===== src/rtl/adex_pkg.sv =====
// Shared defaults, sweep FSM encoding and arithmetic helpers for the AdEx neuron array.
package adex_pkg;

  localparam int N_NEURONS_DEF  = 8;
  localparam int W_DEF          = 8;
  localparam int V_REST_DEF     = 50;
  localparam int V_RESET_DEF    = 40;
  localparam int V_T_DEF        = 150;
  localparam int V_TH_DEF       = 200;
  localparam int TAU_SHIFT_DEF  = 3;
  localparam int TAUW_SHIFT_DEF = 4;
  localparam int B_INC_DEF      = 16;
  localparam int T_REF_DEF      = 2;

  typedef enum logic [1:0] {
    IDLE   = 2'd0,
    READ   = 2'd1,
    UPDATE = 2'd2,
    DONE   = 2'd3
  } state_e;

  // Exponential upswing above rheobase, indexed by the top nibble of (v - V_T).
  function automatic logic [7:0] exp_lut(input logic [3:0] idx);
    logic [7:0] val;
    case (idx)
      4'd0:    val = 8'd1;
      4'd1:    val = 8'd2;
      4'd2:    val = 8'd3;
      4'd3:    val = 8'd5;
      4'd4:    val = 8'd8;
      4'd5:    val = 8'd12;
      4'd6:    val = 8'd18;
      4'd7:    val = 8'd27;
      4'd8:    val = 8'd40;
      4'd9:    val = 8'd60;
      4'd10:   val = 8'd90;
      4'd11:   val = 8'd135;
      4'd12:   val = 8'd200;
      default: val = 8'd255;
    endcase
    return val;
  endfunction

  function automatic int clamp_int(input int x, input int hi);
    if (x < 0) return 0;
    if (x > hi) return hi;
    return x;
  endfunction

  function automatic int sat_int(input int x, input int hi);
    return (x > hi) ? hi : x;
  endfunction

endpackage


===== src/rtl/adex_update.sv =====
// Combinational AdEx update for one neuron: refractory hold, spike reset, or leak/exp/drive/adaptation.
module adex_update
  import adex_pkg::*;
#(
  parameter int W          = W_DEF,
  parameter int V_REST     = V_REST_DEF,
  parameter int V_RESET    = V_RESET_DEF,
  parameter int V_T        = V_T_DEF,
  parameter int V_TH       = V_TH_DEF,
  parameter int TAU_SHIFT  = TAU_SHIFT_DEF,
  parameter int TAUW_SHIFT = TAUW_SHIFT_DEF,
  parameter int B_INC      = B_INC_DEF,
  parameter int T_REF      = T_REF_DEF,
  parameter int RW         = 2
) (
  input  logic [W-1:0]  v_i,
  input  logic [W-1:0]  w_i,
  input  logic [W-1:0]  cur_i,
  input  logic [RW-1:0] ref_i,
  output logic [W-1:0]  v_o,
  output logic [W-1:0]  w_o,
  output logic [RW-1:0] ref_o,
  output logic          fire_o
);

  localparam int SW   = W + 3;
  localparam int MAXV = (1 << W) - 1;
  localparam logic [W-1:0]         V_T_W     = W'(V_T);
  localparam logic [W-1:0]         V_TH_W    = W'(V_TH);
  localparam logic [W-1:0]         V_RESET_W = W'(V_RESET);
  localparam logic signed [SW-1:0] V_REST_S  = SW'(V_REST);
  localparam logic [RW-1:0]        T_REF_R   = RW'(T_REF);

  logic signed [SW-1:0] v_s, w_s, cur_s, exp_s, diff_s, leak_s, sum_s;
  logic [W-1:0] v_norm, w_dec, w_inc;

  assign v_s    = $signed({3'b000, v_i});
  assign w_s    = $signed({3'b000, w_i});
  assign cur_s  = $signed({3'b000, cur_i});
  assign exp_s  = (v_i >= V_T_W)
                ? $signed({{(SW-8){1'b0}}, exp_lut(4'((v_i - V_T_W) >> (W - 4)))})
                : '0;
  // Arithmetic shift keeps the leak signed so a sub-rest potential is pulled back up.
  assign diff_s = v_s - V_REST_S;
  assign leak_s = diff_s >>> TAU_SHIFT;
  assign sum_s  = v_s - leak_s + exp_s + cur_s - w_s;
  assign v_norm = W'(clamp_int(int'(sum_s), MAXV));
  assign w_dec  = w_i - (w_i >> TAUW_SHIFT);
  assign w_inc  = W'(sat_int(int'(w_i) + B_INC, MAXV));

  always_comb begin
    v_o    = v_norm;
    w_o    = w_dec;
    ref_o  = ref_i;
    fire_o = 1'b0;
    if (ref_i != '0) begin
      ref_o = ref_i - RW'(1);
      v_o   = V_RESET_W;
    end else if (v_i >= V_TH_W) begin
      fire_o = 1'b1;
      v_o    = V_RESET_W;
      w_o    = w_inc;
      ref_o  = T_REF_R;
    end
  end

endmodule


===== src/rtl/adex_neuron_array.sv =====
// Time-multiplexed AdEx neuron array: one READ/UPDATE pair per neuron per step, spikes as indexed events.
module adex_neuron_array
  import adex_pkg::*;
#(
  parameter int N_NEURONS  = N_NEURONS_DEF,
  parameter int W          = W_DEF,
  parameter int V_REST     = V_REST_DEF,
  parameter int V_RESET    = V_RESET_DEF,
  parameter int V_T        = V_T_DEF,
  parameter int V_TH       = V_TH_DEF,
  parameter int TAU_SHIFT  = TAU_SHIFT_DEF,
  parameter int TAUW_SHIFT = TAUW_SHIFT_DEF,
  parameter int B_INC      = B_INC_DEF,
  parameter int T_REF      = T_REF_DEF,
  localparam int AW        = $clog2(N_NEURONS),
  localparam int RW        = (T_REF < 1) ? 1 : $clog2(T_REF + 1)
) (
  input  logic          clk,
  input  logic          rst,
  input  logic          step,
  input  logic          cur_we,
  input  logic [AW-1:0] cur_addr,
  input  logic [W-1:0]  cur_data,
  output logic          spike_valid,
  output logic [AW-1:0] spike_idx,
  output logic          busy,
  output logic          done,
  output logic          overrun
);

  localparam logic [AW-1:0] LAST_IDX = AW'(N_NEURONS - 1);

  state_e state_q, state_d;
  logic [AW-1:0] idx_q, idx_d;

  logic [W-1:0]  v_q   [N_NEURONS];
  logic [W-1:0]  w_q   [N_NEURONS];
  logic [W-1:0]  cur_q [N_NEURONS];
  logic [RW-1:0] refr_q[N_NEURONS];

  logic [W-1:0]  v_rd_q, w_rd_q, cur_rd_q;
  logic [RW-1:0] refr_rd_q;
  logic [W-1:0]  v_upd, w_upd;
  logic [RW-1:0] refr_upd;
  logic          fire;

  logic [N_NEURONS-1:0] upd_sel, wr_sel;
  logic          spike_valid_q, done_q, overrun_q;
  logic [AW-1:0] spike_idx_q;

  for (genvar gi = 0; gi < N_NEURONS; gi++) begin : g_sel
    assign upd_sel[gi] = (state_q == UPDATE) && (idx_q == AW'(gi));
    assign wr_sel[gi]  = cur_we && (cur_addr == AW'(gi));
  end

  always_ff @(posedge clk or posedge rst) begin
    if (rst) begin
      state_q <= IDLE;
      idx_q   <= '0;
    end else begin
      state_q <= state_d;
      idx_q   <= idx_d;
    end
  end

  always_comb begin
    state_d = state_q;
    idx_d   = idx_q;
    case (state_q)
      IDLE: begin
        if (step) begin
          state_d = READ;
          idx_d   = '0;
        end
      end
      READ:   state_d = UPDATE;
      UPDATE: begin
        if (idx_q == LAST_IDX) begin
          state_d = DONE;
        end else begin
          idx_d   = idx_q + AW'(1);
          state_d = READ;
        end
      end
      DONE:    state_d = IDLE;
      default: state_d = IDLE;
    endcase
  end

  always_ff @(posedge clk or posedge rst) begin
    if (rst) begin
      for (int n = 0; n < N_NEURONS; n++) begin
        v_q[n]    <= W'(V_REST);
        w_q[n]    <= '0;
        refr_q[n] <= '0;
        cur_q[n]  <= '0;
      end
    end else begin
      for (int n = 0; n < N_NEURONS; n++) begin
        if (upd_sel[n]) begin
          v_q[n]    <= v_upd;
          w_q[n]    <= w_upd;
          refr_q[n] <= refr_upd;
        end
        if (wr_sel[n]) cur_q[n] <= cur_data;
      end
    end
  end

  // A current write landing in the READ cycle of the same neuron is forwarded.
  always_ff @(posedge clk or posedge rst) begin
    if (rst) begin
      v_rd_q    <= '0;
      w_rd_q    <= '0;
      refr_rd_q <= '0;
      cur_rd_q  <= '0;
    end else if (state_q == READ) begin
      v_rd_q    <= v_q[idx_q];
      w_rd_q    <= w_q[idx_q];
      refr_rd_q <= refr_q[idx_q];
      cur_rd_q  <= (cur_we && (cur_addr == idx_q)) ? cur_data : cur_q[idx_q];
    end
  end

  adex_update #(
    .W(W), .V_REST(V_REST), .V_RESET(V_RESET), .V_T(V_T), .V_TH(V_TH),
    .TAU_SHIFT(TAU_SHIFT), .TAUW_SHIFT(TAUW_SHIFT), .B_INC(B_INC),
    .T_REF(T_REF), .RW(RW)
  ) u_update (
    .v_i   (v_rd_q),
    .w_i   (w_rd_q),
    .cur_i (cur_rd_q),
    .ref_i (refr_rd_q),
    .v_o   (v_upd),
    .w_o   (w_upd),
    .ref_o (refr_upd),
    .fire_o(fire)
  );

  always_ff @(posedge clk or posedge rst) begin
    if (rst) begin
      spike_valid_q <= 1'b0;
      spike_idx_q   <= '0;
      done_q        <= 1'b0;
      overrun_q     <= 1'b0;
    end else begin
      spike_valid_q <= (state_q == UPDATE) && fire;
      if ((state_q == UPDATE) && fire) spike_idx_q <= idx_q;
      done_q <= (state_q == UPDATE) && (idx_q == LAST_IDX);
      if (step && busy) overrun_q <= 1'b1;
    end
  end

  assign busy        = (state_q != IDLE);
  assign spike_valid = spike_valid_q;
  assign spike_idx   = spike_idx_q;
  assign done        = done_q;
  assign overrun     = overrun_q;

endmodule


===== config.mk =====
export PLATFORM = ihp-sg13g2
export DESIGN_NAME = adex_neuron_array
export DESIGN_NICKNAME = d
export VERILOG_FILES = /design/src/rtl/adex_pkg.sv /design/src/rtl/adex_update.sv /design/src/rtl/adex_neuron_array.sv
export SDC_FILE = /design/constraint.sdc
export NUM_CORES = 1
export LEC_CHECK = 0
export ABC_AREA = 0
export BUFFER_PORTS_ARGS = -buffer_cell sg13g2_buf_2
export CAP_MARGIN = 0
export CORE_AREA = 24 24 227 230
export DETAILED_ROUTE_END_ITERATION = 7
export DIE_AREA = 0 0 251 254
export PLACE_DENSITY = 0.88
export SYNTH_ARGS = -nofsm -noshare
export SYNTH_HDL_FRONTEND = slang
export SYNTH_HIERARCHICAL = 1
export SYNTH_SLANG_ARGS = --single-unit

===== constraint.sdc =====
create_clock -name clk -period 5.7 [get_ports clk]
set_input_delay 0.285 -clock clk [delete_from_list [all_inputs] [get_ports clk]]
set_output_delay 0.285 -clock clk [all_outputs]
set_load 0.05 [all_outputs]

# == After elaboration in Yosys (flattened, before gate mapping) ==
# Memories as Yosys holds them, arrays and structs flattened.
# Index checks and enable logic that the tools add are counted.
# totals
memories,1
input_bits,15
wordCells,141
output_inout_bits,7
ff_bits,245
romBits,128
# mem_list
name,depth,word_bits,read_ports,rd_ports_with_merged_regs,wr,line,rtl
(name not given),16,8,1,0,0,adex_pkg.sv:25,case (idx)
# op_classes
addsub,10
n_bitwise,1
n_reduce_logical,26
eq_ne,20
magnitude_cmp,6
muxes,35
# op_table
op,count
$mux 8,16
$bmux 8 s3,3
$eq 3x3->1 const B,8
$logic_and 1x1->1,19
$ge 8x8->1 const B,2
$eq 3x2->1 const B,4
$mux 2,6
$add 11x11->11,1
$add 11x9->11,1
$gt 11x9->1 const B,1
$lt 11x1->1 const B,1
$sub 11x9->11,1
$sub 9x6->10,1
$add 8x5->9 const B,1
$gt 9x8->1 const B,1
$sub 8x6->9 const B,1
$pmux 2 s4,1
$sub 8x4->8,1
$sub 8x8->8 const B,1
$bmux 2 s3,1
$eq 3x1->1 const B,2
$logic_not 3->1,2
$mux 3,2
$pmux 3 s2,1
12 further kinds,20

# == Depth between registers and ports, before layout ==
# Gate-level depths: netlist of run 1.
# An unclocked memory read counts as a cell.
# logic_depth
word_depth,13
depth_mapped,19
mapped_depth_nobuf,15

# == Modules after synthesis ==
# The synthesis of run 1 kept the hierarchy.
# modules_own_cells
module,instances,area_per_inst_um2,seq_area_each_um2,cells_per_inst
adex_neuron_array,1,20457.4,12002.3,777
adex_update,1,3987.6,0.0,398

# == Least setup slack after synthesis of run 1 ==
# No wires, ideal clock.
# synth_path
kind,register to register
from,register v_rd_q[1]
to,register v_q[41] (netlist bit)
n_path_buf,2
required_time_ps,5578
stages_incl_launch_ff,18
setup_time_ps,122
t_arrival_ps,2207
slack_ps,3371
synth_period_minus_slack_ps,2329
path_cell_list,dfrbpq_1 -> buf_4 -> o21ai_1 -> o21ai_1 -> mux2_1 -> a21o_1 -> a22oi_1 -> o21ai_1 -> o21ai_1 -> a21o_2 -> nand4_1 -> a22oi_1 -> nand3b_1 -> nand2b_2 -> a21oi_1 -> buf_1 -> inv_1 -> mux2_1
# synth_between
elab_chain_cells,13
word_cells_on_any_way,20
classes_between,add/sub (6); order compare (4); mux (9); memory (1)
# synth_lines
element,line,rtl
"start, declared",adex_neuron_array.sv:41,"logic [W-1:0] v_rd_q, w_rd_q, cur_rd_q;"
"start signal, assigned",adex_neuron_array.sv:118,v_rd_q <= v_q[idx_q];
$sub 8x8->8,adex_update.sv:41,"? $signed({{(SW-8){1'b0}}, exp_lut(4'((v_i - V_T_W) >> (W - 4)))})"
$mem_v2 16x8,n/a,
$mux 8,adex_update.sv:41,
$add 11x11->11,adex_update.sv:46,assign sum_s = v_s - leak_s + exp_s + cur_s - w_s;
$add 11x9->11,adex_update.sv:46,
$sub 11x9->11,adex_update.sv:46,
$gt 11x9->1,adex_pkg.sv:46,if (x > hi) return hi;
$mux 1 (2 in a row),adex_pkg.sv:46,
$mux 8,adex_pkg.sv:47,return x;
$mux 8,adex_pkg.sv:46,
$mux 8 (*),adex_update.sv:59,end else if (v_i >= V_TH_W) begin
$mux 8 (*),adex_update.sv:56,if (ref_i != '0) begin
net v_upd[1],adex_neuron_array.sv:43,"logic [W-1:0] v_upd, w_upd;"
"end signal, assigned by index",adex_neuron_array.sv:93,v_q[n] <= W'(V_REST);
"end signal, assigned by index",adex_neuron_array.sv:101,v_q[n] <= v_upd;
"end, declared",adex_neuron_array.sv:36,logic [W-1:0] v_q [N_NEURONS];
# The timed path passes the listed nets; every way through them passes the cells marked *. The select of a mux whose other input is x is not followed.
# A chain may end at the register's enable or synchronous reset.

# == Worst setup path in the final report of run 1 ==
# layout_path
from,register v_rd_q[3]
to,register v_q[45] (netlist bit)
# Same word-level chain as after synthesis.

==> out/metrics.csv, run 1 <==
stage;metric;value;unit
cells_and_area;share of cells above drive strength 1;6.73;%
floorplanning;DIE AREA;63800;um2
sta;Clock Skew;0.0129;ns
floorplanning;Die Wd;251;um
run_status;status;finished clean;
clock_network;Root Buffer Master;buf_8;
synthesis;XOR/XNOR Fraction of Synth Area;3.09;%
synthesis;Top FF cell, synth;dfrbpq_1;
clock_network;CTS clock-pin slew for the worst setup and hold paths;0.03;ns
worst_setup_path;Critical Path Start Type;flip-flop;
clock_network;depth of the CTS H-tree;3;
synthesis;post-synthesis sequential area ratio;49.1;%
grt;vias in the first global route;9581;
floorplanning;num rows;53;
place;Final GP Congestion;0.445;
drt;Routed Antenna Nets;0;
worst_setup_path;Worst setup EP type;flip-flop;
sta;max-slew violation count;0;
sta;pins over their fanout limit;0;
sta;Tmin final;3.18;ns
clock_network;cts repair resizes;0;
run;max cap viols;0;
synthesis;mux cell area share after synthesis;23.9;%
grt;global-route wire length before repair;68600;um
synthesis;largest family of logic cells by synthesized area;multiplexers;
clock_network;clock sinks;245;
worst_hold_path;Hold Path Sink;cur_q[25];
clock_network;Clock Latency Late Sink;0.30;ns
drt;DRC;0;
synthesis;mapped cell area;24400;um2
drt;vias per cell;7.64;
clock_network;cts hold-fix bufs;0;
synthesis;syn nets;1190;
sta;Worst-Margin Slew;1.00;ns
worst_hold_path;hold path start;cur_data[1];
grt;Congestion Overflow GR;0;
sta;Slew HR;60.0;%
clock_network;CTS tree;done;
drt;Routed wire per std cell;35.5;um
synthesis;simple-gate share of the synthesized area;10.9;%
cells_and_area;register area;12000;um2
worst_setup_path;Crit path required time;5.85;ns
worst_setup_path;FF-to-FF setup slack;2.52;ns
synthesis;post-synth cell types;38;
worst_setup_path;reg2reg start;v_rd_q[3];
worst_setup_path;FF-to-FF path depth;16;
worst_setup_path;Max FO, Critical Path;8;
drt;total routed wirelength;44300;um
clock_network;CTS Buf Count;40;
synthesis;Post-Syn Instances;1175;
sta;final setup TNS;0;ns
cells_and_area;Nets;1263;
worst_hold_path;Hold Path Class;input pin to flip-flop;
drt;drt first-iter violations;755;
drt;TritonRoute pass-1 iters;5;
cells_and_area;Area growth syn-to-layout;6.06;%
sta;RSZ-0062 raised after global routing;no;
sta;f_max;0.314;GHz
worst_hold_path;hold depth;2;
floorplanning;Starting Density;60.2;%
synthesis;Syn. warnings;4;
grt;GRT Util Overall;9.08;%
floorplanning;# Taps;0;
worst_setup_path;Arr. time, crit path;3.34;ns
cells_and_area;# diodes;0;
floorplanning;die height;254;um
place;PortBufs;21;
cells_and_area;fillers;1772;
drt;vias;9534;
floorplanning;core area;40600;um2
grt;initial antenna violation count;0;
clock_network;Setup Fix Bufs, Post-CTS;0;
synthesis;Compound-Gate Fraction of Synth Area;7.21;%
sta;final hold vios;0;
cells_and_area;area of the multi-input gates;11000;um2
floorplanning;# IOs;22;
clock_network;Clock Path Buffers;3;
worst_setup_path;critical path class;flip-flop to flip-flop;
sta;# setup viols final;0;
place;detailed placement HPWL;31000;um
synthesis;syn_area_per_cell;20.8;um2
worst_setup_path;worst r2r dst;v_q[45];
sta;Tcrit/Tclk final;55.8;%
grt;pin count of the biggest net entering global routing;9;
synthesis;Synth Register Bits;245;
==> worst max path at each step <==
| stage | start | to | slack [ns] |
|---|---|---|---|
| floorplan | rst | cur_q[0] | 1.07 |
| global placement | v_rd_q[1] | v_q[57] | 2.68 |
| detailed placement | v_rd_q[3] | v_q[57] | 2.59 |
| CTS | v_rd_q[1] | v_q[57] | 2.59 |
| global route | v_rd_q[3] | v_q[7] | 2.28 |
| finish | v_rd_q[3] | v_q[45] | 2.52 |
==> cell usage after synthesis, drive strengths merged, types with 23 or more instances <==
master  count  share of area [%]
inv        24               0.53
o21ai      72                2.7
a21oi      67                2.6
nor2       60                1.8
nor2b      23               0.85
nand2      74                2.2
buf       112                5.2
xnor2      40                2.4
mux2      211                 16
nand2b     24               0.94
dfrbpq    245                 49
nand3      39                1.4
mux4       53                8.3
==> through the flow <==
| stage | cells | hold WS [ns] | util (%) | instance area [um2] | setup WS, ns |
|---|---|---|---|---|---|
| 2_1_floorplan | 1175 | 0.260 | - | 24400 | 1.07 |
| 3_3_place_gp | 1206 | 0.273 | 59.7 | 24200 | 2.68 |
| 3_5_place_dp | 1206 | 0.277 | 59.7 | 24200 | 2.59 |
| 4_1_cts | 1248 | 0.175 | 63.9 | 25900 | 2.59 |
| 5_1_grt | 1248 | 0.176 | 63.9 | 25900 | 2.28 |
| 6_report | 1248 | 0.199 | 63.9 | 25900 | 2.52 |
==> flip-flops by register name, indices dropped and copies added (netlist names), 2 cells and up <==
name	count
w_rd_q	8
v_rd_q	8
state_q	2
refr_rd_q	2
cur_rd_q	8
v_q	64
idx_q	3
refr_q	16
spike_idx	3
w_q	64
cur_q	64
==> layout make-up <==
class | instances | area share (%)
inverters | 24 | 0.504
repair buffers | 143 | 4.15
clock buffers | 42 | 6.51
flip-flops and latches | 245 | 46.3
multi-input cells | 794 | 42.5
==> layer usage <==
layer	routed length, um	GRT usage (%)	vias up
Metal5	71	0	-
Metal4	2510	0.589	10
Metal3	18600	13.8	403
Metal2	23000	22.8	4556
Metal1	-	-	4565
==> critical path: stages, from the launching register on <==
cell	delay (ns)
dfrbpq_1	0.26
buf_1	0.20
nor3_2	0.10
o21ai_1	0.29
xnor2_1	0.22
and4_1	0.26
or3_1	0.14
and2_1	0.11
xnor2_1	0.14
nand2_1	0.11
nand4_1	0.09
a22oi_1	0.14
o21ai_1	0.38
nand2_1	0.11
a21o_1	0.18
inv_1	0.16
mux2_1	0.17
==> cells by family after synthesis <==
kind of cell / after synthesis
mux: 264
buf+inv: 136
simple gates: 301
compound gates: 177
flops: 245
xor+xnor: 52
==> cell usage in the layout, fill, tap and decap left out, drive strengths merged, types with 39 or more instances in the layout <==
cell and n:
dfrbpq 245, mux2 211, buf 185, nand2 74
o21ai 72, a21oi 67, nor2 60, mux4 53
xnor2 40, nand3 39
Power of run 1 is left out: the tool's default activity adds up to more than one toggle a clock period on the data nets, which glitch-free logic cannot reach.
==> run 2, diff against run 1 <==
==> constraint.sdc (replaced) <==
create_clock -name clk -period 3 [get_ports clk]
set_input_delay 0.15 -clock clk [delete_from_list [all_inputs] [get_ports clk]]
set_output_delay 0.15 -clock clk [all_outputs]
set_load 0.05 [all_outputs]
==> run 2 against run 1 <==
Compared with the run above:
- first-iteration DRC count decreased by 0.79%
- sequential share of layout area decreased by 0.41 points
- cell area increased by 0.91%
- maximum frequency increased by 9.2%
- via count increased by 2.7%
==> out/metrics.csv, run 2 (synthesis results as in run 1) <==
stage;metric;value;unit;change
worst_setup_path;Max FO, Critical Path;8;;unchanged
run_status;status;finished clean;;
clock_network;CTS clock-pin slew for the worst setup and hold paths;0.03;ns;about the same
sta;max-slew violation count;0;;unchanged
grt;pin count of the biggest net entering global routing;9;;unchanged
drt;TritonRoute pass-1 iters;5;;unchanged
clock_network;Clock Latency Late Sink;0.29;ns;about the same
worst_setup_path;reg2reg start;v_rd_q[5];;
floorplanning;DIE AREA;63800;um2;unchanged
worst_setup_path;Arr. time, crit path;3.07;ns;-0.27 ns
place;DP Area;24300;um2;+0.45%
worst_setup_path;Worst setup EP type;flip-flop;;
worst_setup_path;critical path class;flip-flop to flip-flop;;
sta;Worst-Margin Slew;1.02;ns;+0.0136 ns
drt;DRC;0;;unchanged
clock_network;CTS tree;done;;
worst_setup_path;Crit path required time;3.16;ns;-2.69 ns
place;Final GP Congestion;0.463;;+4.0%
cells_and_area;share of cells above drive strength 1;7.78;%;+1.0 points
cells_and_area;largest registers;cur_q x64, v_q x64, w_q x64;;
floorplanning;# Taps;0;;unchanged
place;PortBufs;21;;unchanged
worst_setup_path;Crit path top cell by count;o21ai_1;;
drt;total routed wirelength;45600;um;+2.9%
drt;Routed Antenna Nets;0;;unchanged
worst_setup_path;FF-to-FF setup slack;0.09;ns;-2.43 ns
worst_setup_path;Worst path max stage delay;0.29;ns;-0.09 ns
cells_and_area;most frequent cells in the layout;dfrbpq_1, mux2_1, buf_1;;
sta;Clock Skew;0.00827;ns;-0.00462 ns
place;detailed placement HPWL;31600;um;+2.2%
cells_and_area;Nets;1288;;+2.0%
grt;global-route wire length before repair;70300;um;+2.5%
floorplanning;Starting Density;60.2;%;unchanged
run;max cap viols;0;;unchanged
floorplanning;num rows;53;;unchanged
worst_setup_path;slowest CP cell;a21oi_1;;
floorplanning;core area;40600;um2;unchanged
cells_and_area;# diodes;0;;unchanged
floorplanning;# IOs;22;;unchanged
cells_and_area;most common cell after layout, fill and taps aside;dfrbpq_1;;
clock_network;depth of the CTS H-tree;3;;unchanged
grt;Congestion Overflow GR;0;;unchanged
cells_and_area;post-route cell area;26200;um2;+0.91%
floorplanning;Die Wd;251;um;unchanged
grt;initial antenna violation count;0;;unchanged
sta;final hold vios;0;;unchanged
worst_hold_path;hold depth;2;;unchanged
sta;# setup viols final;0;;unchanged
floorplanning;die height;254;um;unchanged
drt;vias;9787;;+2.7%
drt;drt first-iter violations;749;;-0.79%
worst_setup_path;worst r2r dst;v_q[34];;
grt;vias in the first global route;9747;;+1.7%
sta;pins over their fanout limit;0;;unchanged
sta;f_max;0.343;GHz;+9.2%
clock_network;Root Buffer Master;buf_8;;
worst_setup_path;FF-to-FF path depth;16;;unchanged
drt;vias per cell;7.69;;+0.64%
clock_network;Clock Path Buffers;3;;unchanged
worst_hold_path;Hold Path Class;input pin to flip-flop;;
sta;Tmin final;2.91;ns;-0.269 ns
sta;Tcrit/Tclk final;97.1;%;+41 points
worst_hold_path;Hold Path Sink;cur_q[29];;
worst_setup_path;crit-path cells;buf_1, buf_2, nand2b_1, nand2_1, xor2_1, xnor2_1, xor2_1, o21ai_1, a221oi_1, o21ai_1, a22oi_1, buf_2, o21ai_1, buf_8, a21oi_1, mux2_1;;
clock_network;clock sinks;245;;unchanged
cells_and_area;Area growth syn-to-layout;7.02;%;
drt;Routed wire per std cell;35.8;um;+0.90%
sta;Slew HR;59.4;%;-0.54 points
worst_hold_path;hold path start;cur_data[5];;
clock_network;CTS Buf Count;40;;unchanged
grt;GRT Util Overall;9.24;%;+0.15 points
worst_setup_path;Critical Path Start Type;flip-flop;;
[run 2: final cells by class]
type,count,area (um2)
sequential,245,12000
clock buffer,42,1690
fill,1735,14400
inverter,24,132
multi-input combinational,794,11000
timing repair buffer,168,1290
[run 2: repair_timing]
action,4_1_cts,5_1_grt
pin swaps,1,10
setup endpoints to repair,3,63
setup buffers,0,11
gates resized for setup,1,7
hold buffers,0,0
[run 2: worst max-delay path: cells and delay by family (launching register included)]
kind,cells,cell delay (ns)
xor gates and xnor gates,3,0.61
AOI/OAI and AO/OA,6,0.85
DFF,1,0.25
and+or+nand+nor,2,0.32
buffers and inverters,4,0.53
muxes,1,0.20
[run 2: per-layer routing]
metal | wire length [um] | global-route usage (%) | up-vias
Metal1 | - | - | 4620
Metal3 | 18700 | 13.8 | 473
Metal2 | 24000 | 23.9 | 4692
Metal5 | 20 | 0 | -
Metal4 | 2830 | 0.281 | 2
[run 2: worst max path at each step]
| stage | start | to | slack (ns) | depth (start not counted) |
|---|---|---|---|---|
| floorplan | rst | cur_q[0] | 0.55 | 1 |
| global placement | v_rd_q[3] | v_q[41] | 0.25 | 15 |
| detailed placement | v_rd_q[2] | v_q[41] | 0.09 | 16 |
| CTS | v_rd_q[2] | v_q[8] | 0.003 | 16 |
| global route | w_rd_q[0] | v_q[34] | -0.05 | 14 |
| finish | v_rd_q[5] | v_q[34] | 0.09 | 16 |
[run 2: stage by stage]
step / cells / TNS (ns) / util (%) / setup slack (ns) / hold WS (ns)
2_1_floorplan: 1175 / 0 / - / 0.545 / 0.260
3_5_place_dp: 1220 / 0 / 60.0 / 0.0871 / 0.275
6_report: 1273 / 0 / 64.5 / 0.0860 / 0.0644
5_1_grt: 1273 / -0.333 / 64.5 / -0.0516 / 0.0357
3_3_place_gp: 1220 / 0 / 60.0 / 0.249 / 0.272
4_1_cts: 1262 / 0 / 64.2 / 0.00332 / 0.0414
Power of run 2 is left out for the same reason.
==> run 3, diff against run 2 <==
--- a/config.mk
+++ b/config.mk
@@ -12,6 +12,7 @@
 export DETAILED_ROUTE_END_ITERATION = 7
 export DIE_AREA = 0 0 251 254
 export PLACE_DENSITY = 0.88
+export RECOVER_POWER = 100
 export SYNTH_ARGS = -nofsm -noshare
 export SYNTH_HDL_FRONTEND = slang
 export SYNTH_HIERARCHICAL = 1
==> run 3 against run 2 <==
Compared with the run above:
- cell area fell by 0.25%
- register-to-register slack about the same
- worst hold slack barely moved
- first-iteration DRC count increased by 1.9%
- sequential cell count is the same
- global-route usage unchanged
- count of clock-buffer cells in the layout unchanged
- wire length about the same
- critical path depth unchanged
==> out/metrics.csv, run 3 (synthesis results as in run 1) <==
stage;metric;value;unit;change
clock_network;CTS tree;done;;
sta;# setup viols final;0;;unchanged
drt;Routed wire per std cell;35.8;um;about the same
drt;vias per cell;7.74;;+0.64%
cells_and_area;post-layout util;64.3;%;-0.16 points
cells_and_area;largest registers;cur_q x64, v_q x64, w_q x64;;
run_status;status;finished clean;;
drt;Routed Antenna Nets;0;;unchanged
floorplanning;# Taps;0;;unchanged
grt;GRT Util Overall;9.24;%;unchanged
grt;pin count of the biggest net entering global routing;9;;unchanged
sta;Slew HR;60.1;%;+0.71 points
cells_and_area;most frequent cells in the layout;dfrbpq_1, mux2_1, buf_1;;
cells_and_area;Final Instance Count excl. Fillers;1273;;unchanged
sta;Clock Skew;0.00885;ns;+0.000576 ns
clock_network;clock sinks;245;;unchanged
place;DP Worst Slack;0.0871;ns;unchanged
worst_setup_path;Critical Path Start Type;flip-flop;;
sta;worst hold slack;0.0648;ns;+0.000377 ns
worst_hold_path;Hold Path Sink;cur_q[29];;
clock_network;Clock Latency Late Sink;0.29;ns;about the same
cells_and_area;Area growth syn-to-layout;6.75;%;
sta;Setup WS post-layout;0.0890;ns;+0.00298 ns
worst_setup_path;critical path class;flip-flop to flip-flop;;
floorplanning;# IOs;22;;unchanged
place;detailed placement HPWL;31600;um;unchanged
place;Final GP Congestion;0.463;;unchanged
worst_setup_path;Crit path required time;3.16;ns;about the same
run;max cap viols;0;;unchanged
clock_network;cts hold-fix bufs;0;;unchanged
worst_setup_path;FF-to-FF path depth;16;;unchanged
worst_setup_path;Worst setup EP type;flip-flop;;
worst_setup_path;reg2reg start;v_rd_q[5];;
clock_network;CTS clock-pin slew for the worst setup and hold paths;0.03;ns;about the same
clock_network;depth of the CTS H-tree;3;;unchanged
drt;TritonRoute pass-1 iters;5;;unchanged
grt;global-route wire length before repair;70300;um;unchanged
clock_network;CTS Buf Count;40;;unchanged
grt;Congestion Overflow GR;0;;unchanged
worst_setup_path;worst r2r dst;v_q[34];;
sta;Tcrit/Tclk final;97.0;%;-0.099 points
sta;max-slew violation count;0;;unchanged
floorplanning;core area;40600;um2;unchanged
floorplanning;Die Wd;251;um;unchanged
floorplanning;Starting Density;60.2;%;unchanged
floorplanning;DIE AREA;63800;um2;unchanged
worst_setup_path;FF-to-FF setup slack;0.09;ns;about the same
drt;DRC;0;;unchanged
sta;final hold vios;0;;unchanged
place;PortBufs;21;;unchanged
clock_network;Root Buffer Master;buf_8;;
cells_and_area;# diodes;0;;unchanged
floorplanning;num rows;53;;unchanged
sta;f_max;0.344;GHz;+0.10%
drt;total routed wirelength;45600;um;about the same
sta;Tmin final;2.91;ns;-0.00298 ns
worst_hold_path;Hold Path Class;input pin to flip-flop;;
drt;drt first-iter violations;763;;+1.9%
worst_setup_path;Max FO, Critical Path;8;;unchanged
worst_setup_path;Arr. time, crit path;3.07;ns;about the same
cells_and_area;most common cell after layout, fill and taps aside;dfrbpq_1;;
cells_and_area;Nets;1288;;unchanged
cells_and_area;share of cells above drive strength 1;6.52;%;-1.3 points
place;placed cell count;1220;;unchanged
sta;Worst-Margin Slew;0.999;ns;-0.0178 ns
worst_hold_path;hold depth;2;;unchanged
grt;vias in the first global route;9747;;unchanged
worst_hold_path;hold path start;cur_data[5];;
clock_network;Clock Path Buffers;3;;unchanged
grt;initial antenna violation count;0;;unchanged
drt;vias;9850;;+0.64%
floorplanning;die height;254;um;unchanged
sta;pins over their fanout limit;0;;unchanged
run 3: cell count changes in the layout (fill, tap and decap cells not counted), moves of 2 or more:
cell / previous run / this run
buf_2: 29 / 21
nor4_2: 2 / 0
nor3_2: 5 / 3
buf_1: 138 / 146
nor4_1: 4 / 6
nor3_1: 17 / 19
run 3: worst max path at each step:
stage / startpoint / to / slack [ns] / depth (start not counted)
after detailed placement: v_rd_q[2] / v_q[41] / 0.09 / 16
final: v_rd_q[5] / v_q[34] / 0.09 / 16
after global routing: w_rd_q[0] / v_q[34] / -0.05 / 14
after global placement: v_rd_q[3] / v_q[41] / 0.25 / 15
after CTS: v_rd_q[2] / v_q[8] / 0.003 / 16
after floorplan: rst / cur_q[0] / 0.55 / 1
run 3: worst max-delay path, cell delays in order, from the launching register on:
cell and delay [ns]:
dfrbpq_1 0.26, buf_1 0.15, buf_2 0.15, nand2b_1 0.11, nand2_1 0.21, xor2_1 0.16
xnor2_1 0.24, xor2_1 0.20, o21ai_1 0.07, a221oi_1 0.14, o21ai_1 0.11, a22oi_1 0.15
buf_2 0.13, o21ai_1 0.09, buf_8 0.10, a21oi_1 0.30, mux2_1 0.20
run 3: repair_timing:
action | CTS | global route
setup buffers | 0 | 11
cloned | 0 | 0
pin swaps | 1 | 10
endpoints found under the setup margin | 3 | 63
resized for setup | 1 | 7
hold endpoints to repair | 0 | 0
run 3: cell type report:
class                      count  area, um2
clock buffer                  42       1690
timing repair buffer         168       1270
multi-input combinational    794      11000
sequential                   245      12000
fill                        1750      14500
inverter                      24        131
run 3: per-layer routing:
metal	up-vias	global-route usage [%]	routed length, um
Metal1	4623	-	-
Metal2	4720	23.9	23800
Metal3	500	13.8	18800
Metal4	7	0.281	2970
Metal5	-	0	44
run 3: stage by stage:
stage / cell area, um2 / TNS, ns
5_1_grt: 26100 / -0.333
3_3_place_gp: 24300 / 0
4_1_cts: 26000 / 0
3_5_place_dp: 24300 / 0
2_1_floorplan: 24400 / 0
6_report: 26100 / 0
Power of run 3 is left out for the same reason.
